[src/rtl/lamp_cmd_sequencer.sv]
// Lamp command sequencer: buffers lamp requests in a small FIFO and plays them out
// on the one-hot tcode/ulight/lenght bus, each held for a set time plus an idle gap.
module lamp_cmd_sequencer #(
  parameter int DEPTH      = 4,
  parameter int GAP_CYCLES = 1
) (
  input  logic                       clk,
  input  logic                       rst_n,
  input  logic                       req_valid,
  output logic                       req_ready,
  input  logic [1:0]                 req_op,
  input  logic [3:0]                 req_ulight,
  input  logic [3:0]                 req_lenght,
  input  logic [7:0]                 req_hold,
  input  logic                       flush,
  output logic [3:0]                 tcode,
  output logic [3:0]                 ulight,
  output logic [3:0]                 lenght,
  output logic                       cmd_start,
  output logic                       busy,
  output logic [$clog2(DEPTH+1)-1:0] fifo_count
);
  localparam int AW = $clog2(DEPTH);
  localparam int CW = $clog2(DEPTH + 1);
  localparam int GW = $clog2(GAP_CYCLES + 2);
  localparam int EW = 18;

  typedef enum logic [1:0] {IDLE, DRIVE, GAP} state_t;
  state_t state_reg, state_next;

  logic [EW-1:0] mem [DEPTH];
  logic [AW-1:0] wr_ptr_reg, rd_ptr_reg;
  logic [CW-1:0] count_reg;
  logic [7:0]    hold_cnt_reg, hold_cnt_next;
  logic [GW-1:0] gap_cnt_reg, gap_cnt_next;
  logic [3:0]    tcode_reg, tcode_next;
  logic [3:0]    ulight_reg, ulight_next;
  logic [3:0]    lenght_reg, lenght_next;
  logic          start_reg, start_next;
  logic          push, pop, empty, load, clear;
  logic [1:0]    head_op;
  logic [3:0]    head_ulight, head_lenght, head_onehot;
  logic [7:0]    head_hold;

  // Readiness ignores a same-cycle pop, so a full FIFO always refuses.
  assign req_ready = rst_n && !flush && (count_reg < CW'(DEPTH));
  assign push      = req_valid && req_ready;
  assign empty     = (count_reg == '0);
  assign {head_op, head_ulight, head_lenght, head_hold} = mem[rd_ptr_reg];

  for (genvar gi = 0; gi < 4; gi++) begin : g_onehot
    assign head_onehot[gi] = (head_op == 2'(gi));
  end

  always_ff @(posedge clk) begin
    if (push) begin
      mem[wr_ptr_reg] <= {req_op, req_ulight, req_lenght, req_hold};
    end
  end

  always_comb begin
    state_next    = state_reg;
    hold_cnt_next = hold_cnt_reg;
    gap_cnt_next  = gap_cnt_reg;
    tcode_next    = tcode_reg;
    ulight_next   = ulight_reg;
    lenght_next   = lenght_reg;
    start_next    = 1'b0;
    pop           = 1'b0;
    load          = 1'b0;
    clear         = 1'b0;

    if (flush) begin
      state_next = IDLE;
      clear      = 1'b1;
    end else begin
      case (state_reg)
        IDLE: begin
          if (!empty) load = 1'b1;
        end
        DRIVE: begin
          if (hold_cnt_reg == 8'd1) begin
            if (GAP_CYCLES > 0) begin
              state_next   = GAP;
              gap_cnt_next = GW'(GAP_CYCLES);
              clear        = 1'b1;
            end else if (!empty) begin
              load = 1'b1;
            end else begin
              state_next = IDLE;
              clear      = 1'b1;
            end
          end else begin
            hold_cnt_next = hold_cnt_reg - 8'd1;
          end
        end
        GAP: begin
          if (gap_cnt_reg == GW'(1)) begin
            if (!empty) load = 1'b1;
            else        state_next = IDLE;
          end else begin
            gap_cnt_next = gap_cnt_reg - GW'(1);
          end
        end
        default: state_next = IDLE;
      endcase
    end

    // Loading pops the head entry straight onto the bus for the next cycle.
    if (load) begin
      pop           = 1'b1;
      state_next    = DRIVE;
      start_next    = 1'b1;
      tcode_next    = head_onehot;
      ulight_next   = head_ulight;
      lenght_next   = head_lenght;
      hold_cnt_next = (head_hold == 8'd0) ? 8'd1 : head_hold;
    end
    if (clear) begin
      tcode_next  = 4'd0;
      ulight_next = 4'd0;
      lenght_next = 4'd0;
    end
  end

  always_ff @(posedge clk or negedge rst_n) begin
    if (!rst_n) begin
      state_reg    <= IDLE;
      hold_cnt_reg <= 8'd0;
      gap_cnt_reg  <= '0;
      tcode_reg    <= 4'd0;
      ulight_reg   <= 4'd0;
      lenght_reg   <= 4'd0;
      start_reg    <= 1'b0;
      wr_ptr_reg   <= '0;
      rd_ptr_reg   <= '0;
      count_reg    <= '0;
    end else begin
      state_reg    <= state_next;
      hold_cnt_reg <= hold_cnt_next;
      gap_cnt_reg  <= gap_cnt_next;
      tcode_reg    <= tcode_next;
      ulight_reg   <= ulight_next;
      lenght_reg   <= lenght_next;
      start_reg    <= start_next;
      if (flush) begin
        wr_ptr_reg <= '0;
        rd_ptr_reg <= '0;
        count_reg  <= '0;
      end else begin
        if (push) wr_ptr_reg <= wr_ptr_reg + AW'(1);
        if (pop)  rd_ptr_reg <= rd_ptr_reg + AW'(1);
        if (push && !pop)      count_reg <= count_reg + CW'(1);
        else if (pop && !push) count_reg <= count_reg - CW'(1);
      end
    end
  end

  assign tcode      = tcode_reg;
  assign ulight     = ulight_reg;
  assign lenght     = lenght_reg;
  assign cmd_start  = start_reg;
  assign busy       = !empty || (state_reg != IDLE);
  assign fifo_count = count_reg;

endmodule

[config.mk]
export PLATFORM = ihp-sg13g2
export DESIGN_NAME = lamp_cmd_sequencer
export DESIGN_NICKNAME = d
export VERILOG_FILES = /design/src/rtl/lamp_cmd_sequencer.sv
export SDC_FILE = /design/constraint.sdc
export NUM_CORES = 1
export LEC_CHECK = 0
export BUFFER_PORTS_ARGS = -buffer_cell sg13g2_buf_2
export CELL_PAD_IN_SITES_DETAIL_PLACEMENT = 1
export CELL_PAD_IN_SITES_GLOBAL_PLACEMENT = 1
export CORE_UTILIZATION = 45
export DETAILED_ROUTE_END_ITERATION = 8
export PLACE_DENSITY = 0.81
export SLEW_MARGIN = 20
export SYNTH_ARGS = -nofsm -noshare
export SYNTH_HDL_FRONTEND = slang
export SYNTH_SLANG_ARGS = --single-unit
export TNS_END_PERCENT = 10
[constraint.sdc]
create_clock -name clk -period 2.4 [get_ports clk]
set_input_delay 0 -clock clk [delete_from_list [all_inputs] [get_ports clk]]
set_output_delay 0 -clock clk [all_outputs]
set_load 0.005 [all_outputs]
[ihp-sg13g2_excerpts/config.mk]
# From ihp-sg13g2/config.mk (excerpt)
# A value set with ?= is a default, which the design's own settings replace.
export DONT_USE_CELLS += \
sg13g2_lgcp_1 \
sg13g2_sighold \
sg13g2_slgcp_1 \
sg13g2_dfrbp_2
export IO_PLACER_V ?= Metal2
export IO_PLACER_H ?= Metal3
export MIN_ROUTING_LAYER    ?= Metal2
export MAX_ROUTING_LAYER    ?= Metal5
[ihp-sg13g2_excerpts/tech.lef]
# From ihp-sg13g2/lef/sg13g2_tech.lef (excerpt)
LAYER Metal1
  TYPE ROUTING ;
  DIRECTION HORIZONTAL ;
  PITCH 0.42 ;
  WIDTH 0.16 ;
END Metal1
LAYER Metal2
  TYPE ROUTING ;
  DIRECTION VERTICAL ;
  PITCH 0.48 ;
  WIDTH 0.20 ;
END Metal2
LAYER Metal3
  TYPE ROUTING ;
  DIRECTION HORIZONTAL ;
  PITCH 0.42 ;
  WIDTH 0.20 ;
END Metal3
LAYER Metal4
  TYPE ROUTING ;
  DIRECTION VERTICAL ;
  PITCH 0.48 ;
  WIDTH 0.20 ;
END Metal4
LAYER Metal5
  TYPE ROUTING ;
  DIRECTION HORIZONTAL ;
  PITCH 0.42 ;
  WIDTH 0.20 ;
END Metal5
# From ihp-sg13g2/lef/sg13g2_stdcell.lef (excerpt)
SITE CoreSite
  CLASS CORE ;
  SIZE 0.48 BY 3.78 ;
END CoreSite
[ihp-sg13g2_excerpts/setRC.tcl]
# From ihp-sg13g2/setRC.tcl (excerpt)
# Resistance in kohm and capacitance in pF, per um of wire. Final timing uses extracted values instead.
set_layer_rc -layer Metal2 -resistance 2.53519E-03 -capacitance 1.69121E-04
set_layer_rc -layer Metal3 -resistance 1.54329E-03 -capacitance 1.82832E-04
set_layer_rc -layer Metal4 -resistance 6.31424E-04 -capacitance 1.66454E-04
set_layer_rc -layer Metal5 -resistance 6.84051E-04 -capacitance 8.57431E-05
set_wire_rc -signal -resistance 2.07259E-03 -capacitance 1.73072E-04
set_wire_rc -clock -resistance 2.48603E-03 -capacitance 1.44812E-04
[ihp-sg13g2_excerpts/cells.lib]
/* Excerpt of the cell library that the flow read, with its values unchanged. Cells: for some kinds
   of gate, the type with the most total area after synthesis. Some cells of the worst setup path
   after synthesis are included. Delay tables are given for some arcs of that path, cut to the rows
   and columns near its slews and loads. Of an arc's conditions, only those that set its delay on
   the path are kept. The other tables are samples, cut to their first index points. Other cells,
   attributes and tables are omitted. */
/* ihp-sg13g2/lib/sg13g2_stdcell_typ_1p20V_25C.lib */
library (sg13g2_stdcell_typ_1p20V_25C) {
  delay_model : table_lookup;
  capacitive_load_unit (1,pf);
  leakage_power_unit : "1pW";
  time_unit : "1ns";
  voltage_unit : "1V";
  nom_temperature : 25;
  nom_voltage : 1.2;
  operating_conditions (sg13g2_stdcell_typ_1p20V_25C) {
    process : 1;
    temperature : 25;
    voltage : 1.2;
  }
  power_lut_template (POWER_7x7ds1) {
    variable_1 : input_transition_time;
    variable_2 : total_output_net_capacitance;
  }
  lu_table_template (TIMING_DELAY_7x7ds1) {
    variable_1 : input_net_transition;
    variable_2 : total_output_net_capacitance;
  }
  power_lut_template (passive_POWER_7x1ds1) {
    variable_1 : input_transition_time;
  }
  cell (sg13g2_buf_16) {
    area : 45.36;
    cell_leakage_power : 1385.39;
    pin (X) {
      direction : "output";
      function : "A";
    }
    pin (A) {
      direction : "input";
      capacitance : 0.0170499;
    }
  }
  cell (sg13g2_buf_8) {
    area : 23.5872;
    pin (X) {
      direction : "output";
      function : "A";
      timing () {
        related_pin : "A";
        timing_sense : positive_unate;
        timing_type : combinational;
        cell_rise (TIMING_DELAY_7x7ds1) {
          index_1 ("0.0186, 0.0966, 0.174");
          index_2 ("0.001, 0.1872");
          values ( \
            "0.0558704, 0.128711", \
            "0.0936785, 0.167695", \
            "0.118276, 0.194256" \
          );
        }
      }
    }
    pin (A) {
      direction : "input";
      capacitance : 0.00856578;
    }
  }
  cell (sg13g2_dfrbpq_1) {
    area : 48.9888;
    cell_leakage_power : 510.516;
    pin (Q) {
      direction : "output";
      function : "IQ";
      timing () {
        related_pin : "CLK";
        timing_sense : non_unate;
        timing_type : rising_edge;
        cell_fall (TIMING_DELAY_7x7ds1) {
          index_1 ("0.0186, 0.0966");
          index_2 ("0.0234, 0.039, 0.0648");
          values ( \
            "0.209118, 0.243731, 0.300859", \
            "0.246853, 0.281603, 0.338701" \
          );
        }
      }
    }
    pin (CLK) {
      direction : "input";
      capacitance : 0.00276968;
      internal_power () {
        rise_power (passive_POWER_7x1ds1) {
          index_1 ("0.0186, 0.0966, 0.174");
          values ( \
            "0.0110468, 0.0106605, 0.0106869" \
          );
        }
      }
    }
    pin (D) {
      direction : "input";
      capacitance : 0.00141962;
    }
    pin (RESET_B) {
      direction : "input";
      capacitance : 0.00508666;
    }
    ff (IQ,IQN) {
      clear : "RESET_B'";
      clocked_on : "CLK";
      next_state : "D";
    }
  }
  cell (sg13g2_mux2_1) {
    area : 18.144;
    cell_leakage_power : 246.339;
    pin (X) {
      direction : "output";
      function : "(!S*A0)+(S*A1)";
      timing () {
        related_pin : "S";
        timing_sense : negative_unate;
        timing_type : combinational;
        when : "(A0 * !A1)";
        cell_fall (TIMING_DELAY_7x7ds1) {
          index_1 ("0.0186, 0.0966, 0.174");
          index_2 ("0.001, 0.0234");
          values ( \
            "0.138607, 0.204684", \
            "0.171992, 0.237997", \
            "0.193266, 0.259153" \
          );
        }
      }
      internal_power () {
        related_pin : "S";
        rise_power (POWER_7x7ds1) {
          index_1 ("0.0186, 0.0966");
          index_2 ("0.001, 0.0234");
          values ( \
            "0.00907677, 0.00945737", \
            "0.00898543, 0.00934673" \
          );
        }
      }
    }
    pin (A0) {
      direction : "input";
      capacitance : 0.00278055;
    }
    pin (A1) {
      direction : "input";
      capacitance : 0.00288461;
    }
    pin (S) {
      direction : "input";
      capacitance : 0.00505031;
    }
  }
  cell (sg13g2_nand3b_1) {
    area : 12.7008;
    pin (Y) {
      direction : "output";
      function : "!(!A_N*B*C)";
      timing () {
        related_pin : "A_N";
        timing_sense : positive_unate;
        timing_type : combinational;
        cell_fall (TIMING_DELAY_7x7ds1) {
          index_1 ("0.0186, 0.0966");
          index_2 ("0.001, 0.0234, 0.039");
          values ( \
            "0.0761481, 0.214057, 0.307378", \
            "0.107709, 0.245637, 0.339225" \
          );
        }
      }
    }
    pin (A_N) {
      direction : "input";
      capacitance : 0.00222256;
    }
    pin (B) {
      direction : "input";
      capacitance : 0.00297309;
    }
    pin (C) {
      direction : "input";
      capacitance : 0.00298984;
    }
  }
  cell (sg13g2_nor3_2) {
    area : 16.3296;
    pin (Y) {
      direction : "output";
      function : "!(A+B+C)";
      timing () {
        related_pin : "C";
        timing_sense : negative_unate;
        timing_type : combinational;
        cell_rise (TIMING_DELAY_7x7ds1) {
          index_1 ("0.0186, 0.0966, 0.174");
          index_2 ("0.001, 0.0468");
          values ( \
            "0.0462979, 0.253526", \
            "0.0695274, 0.282839", \
            "0.0837911, 0.313448" \
          );
        }
      }
    }
    pin (A) {
      direction : "input";
      capacitance : 0.00575969;
    }
    pin (B) {
      direction : "input";
      capacitance : 0.0057518;
    }
    pin (C) {
      direction : "input";
      capacitance : 0.00557185;
    }
  }
  cell (sg13g2_or2_2) {
    area : 10.8864;
    pin (X) {
      direction : "output";
      function : "(A+B)";
      timing () {
        related_pin : "B";
        timing_sense : positive_unate;
        timing_type : combinational;
        cell_fall (TIMING_DELAY_7x7ds1) {
          index_1 ("0.0186, 0.0966, 0.174, 0.3294");
          index_2 ("0.001, 0.0468");
          values ( \
            "0.114227, 0.192783", \
            "0.148559, 0.22736", \
            "0.176515, 0.256731", \
            "0.219867, 0.303475" \
          );
        }
      }
    }
    pin (A) {
      direction : "input";
      capacitance : 0.00245609;
    }
    pin (B) {
      direction : "input";
      capacitance : 0.00228363;
    }
  }
}
---- Cells and area after synthesis, for the excerpt's cell types ----
cells by type
  cell type                      count  area (µm²)
  dfrbpq_1                       104    5094.8
  mux2_1                         58     1052.4
  buf_16                         5      226.8
  buf_8                          9      212.3
  nor3_2                         4      65.3
  nand3b_1                       4      50.8
  or2_2                          1      10.9
  types not in the excerpt (30)  167    2293.4
  all cells                      352    9006.6

---- Slew, load and delay along the worst setup path after synthesis ----
OpenSTA, ideal clock, no wires.
launch
  kind .................................... flip-flop to flip-flop
  clock arrival at the launching flip-flop .. 0.0000 ns
arc by arc
  cell type  pins      edges         slew at the input (ns)  fanout  load (pF)  cell delay (ns)  output arrival (ns)
  dfrbpq_1   CLK -> Q  rise -> fall  0.0000                  7       0.0242     0.2018           0.2018
  nand3b_1   A_N -> Y  fall -> fall  0.0810                  3       0.0128     0.1738           0.3756
  or2_2      B -> X    fall -> fall  0.1307                  4       0.0165     0.1877           0.5634
  nor3_2     C -> Y    fall -> rise  0.0549                  1       0.0087     0.0924           0.6558
  buf_8      A -> X    rise -> rise  0.0953                  9       0.0581     0.1157           0.7716
  buf_16     A -> X    rise -> rise  0.0448                  10      0.0510     0.0786           0.8501
  mux2_1     S -> X    rise -> fall  0.0277                  1       0.0014     0.1438           0.9939
at the end point
  arrival ................................. 0.9939 ns
  required time ........................... 2.2784 ns
  slack ................................... 1.2844 ns

==> reports/metrics.csv <==
metric;value;unit
die area;31100;sq um
first-pass GRT wire length;23800;microns
share of cells above drive strength 1;0.170;
cell taking the most area after synthesis;dfrbpq_1;
WL per Instance;29.1;microns
Pleak;598;nW
Worst setup EP type;register;
max-fanout violation count;1;
vias in the first global route;3395;
pwr dens;477;nW/um^2
CTS Buf Count;17;
sequential area share after synthesis;0.566;
kind of critical path;reg2reg;
failing checks;max-fanout violations;
Crit path arrival time;1830;ps
register clock-pin slew on the reported worst setup and hold paths;30;ps
period utilisation layout;0.685;
most used flip-flop cell after synthesis;dfrbpq_1;
Worst VDD drop;0.00535;V
root buf cell;buf_8;
Tot GR Track Use;0.0688;
# DRC;0;
placed cell area;9560;sq um
Synth Instances;352;
Worst Path Max Fanout;8;
vias;3032;
nets@finish;528;
I/O pin count;40;
Post-CTS Setup Bufs;0;
slowest stage cell, crit path;nor3_2;
final instance area;10700;sq um
Metal2 WL;8520;microns
outcome;complete, but fails checks;
Skew-Pair Late Insertion Delay;300;ps
Tot Pwr;0.00509;W
Post-Syn Area;9010;sq um
tap cells;0;
Rel. slew slack;0.842;
Yosys reg bits;104;
Top Layer Used;Metal4;
Worst Skew;5.83;ps
number of flip-flops under the largest register name;72;
Fin Hold WS;48.4;ps
Avg Synthesized Cell Area;25.6;sq um
worst slew pin tran;397;ps
Starting Density;0.456;
Die H;176;microns
Unique masters post-synth;37;
worst hold path class;in2reg;
count of final setup violators;0;
Metal3 WL;6250;microns
GR Overflow Total;0;
post-route minimum period;1640;ps
Buffers on Ports;39;
largest net degree at the start of global routing;17;
n_diodes;0;
DRT iter0 DRCs;108;
Yosys top cell area share;0.566;
Chip Width;176;microns
area growth from synthesis to layout;18.6;%
row cnt;37;
Slew Limit Fails;0;
WL Metal4;139;microns
Final Hold Fails;0;
Max Cap Violations;0;
WL final;14900;microns
crit-path cells;nand3b_1 -> or2_2 -> nor3_2 -> buf_1 -> mux2_1;
RSZ-0062 raised after global routing;false;
Synthesis Warnings;1;
via-per-instance ratio;5.92;
fmax;608;MHz
post-detailed-route count of antenna-violating nets;0;
gpl congestion;0.465;
CTS tree;built;
Worst EP required;2580;ps
H-tree levels;4;
TNS Setup;0;ps
Critical Path Max Stage Delay;330;ps
Max clock buf depth;2;
initial antenna violation count;0;
# clock sinks;104;
post-cts sizing count;0;
top post-synthesis cells by area;dfrbpq_1, mux2_1, mux4_1;
first-pass iteration count of the detailed router;4;
Core ar.;19700;sq um
Critical Path Start Type;register;
Final HPWL DP;11000;microns
metal layers:
layer,track usage,vias up
Metal1,-,1609
Metal2,0.183,1397
Metal3,0.101,26
Metal4,0,0
Metal5,0,-
final cells by class:
| type | count | area (sq um) |
|---|---|---|
| Multi-Input combinational cell | 219 | 3350 |
| Timing Repair Buffer | 85 | 869 |
| Fill cell | 1168 | 9060 |
| Clock inverter | 8 | 43.5 |
| Inverter | 7 | 50.8 |
| Clock buffer | 17 | 749 |
| Sequential cell | 104 | 5090 |
| Tie cell | 72 | 523 |
logic make-up after synthesis:
family,after synthesis,synth area share
and+or+nand+nor,85,0.0923
DFF,104,0.566
AOI/OAI and AO/OA,36,0.0415
xor gates and xnor gates,6,0.00967
other,1,0.000806
muxes,92,0.228
buffers and inverters,28,0.0616
power breakdown:
group / total (W) / switching [W] / internal [W]
Sequential: 0.00289 / 0.000148 / 0.00274
Clock: 0.00151 / 0.000498 / 0.00101
Combinational: 0.000698 / 0.000275 / 0.000424
per-stage QoR:
step | utilization | worst slack (ps) | cells
after floorplan | - | 1280 | 423
after global placement | 0.484 | 833 | 467
after detailed placement | 0.484 | 770 | 467
after CTS | 0.541 | 725 | 512
after global routing | 0.541 | 545 | 512
final | 0.541 | 756 | 512
critical path, delay by kind of cell (launching register included):
family | cells | cell delay, ps
buffers and inverters | 1 | 320
AND/OR/NAND/NOR | 3 | 740
multiplexers | 1 | 230
flip-flops | 1 | 230
layout by cell type, fill, tap and decap left out, types with 5 or more instances in the layout:
master	Yosys	layout
nand2_1	11	11
buf_2	4	39
tiehi	1	72
o21ai_1	8	8
dfrbpq_1	104	104
nand2b_1	6	6
mux2_2	16	16
nor2_1	16	16
mux2_1	58	58
and2_1	11	11
xnor2_1	6	6
a21oi_1	15	15
mux4_1	18	18
nand3_1	5	5
buf_1	2	26
inv_1	6	14
buf_16	5	16
nor3_1	6	6
dlygate4sd3_1	0	20
a21o_1	11	11
Yosys cell counts, drive strengths merged (4+ instances only):
master and number:
dfrbpq 104, xnor2 6, or2 5, nor3 10, nand3b 4, buf 21, a21o 11, and2 11
nand3 5, nand2 12, mux2 74, nor2 20, inv 7, mux4 18, nand2b 7, o21ai 8
a21oi 16
worst paths after layout:
check,slack (ps),start,endpoint,cells after the start
setup reg to reg,760,fifo_count[2],mem[2][7],5
hold / removal,50,req_valid,wr_ptr_reg[0],5
setup / recovery,760,fifo_count[2],mem[2][7],5
hold reg to reg,300,tcode[0],tcode[0],2
min in group asynchronous,290,rst_n,fifo_count[2],2
max in group asynchronous,1590,rst_n,hold_cnt_reg[1],4
repair_timing:
| action | in CTS | in global routing |
|---|---|---|
| hold endpoints to repair | 75 | 0 |
| hold buffers | 20 | 0 |
| setup endpoints to repair | 0 | 0 |
(Power assumes the default switching activity.)
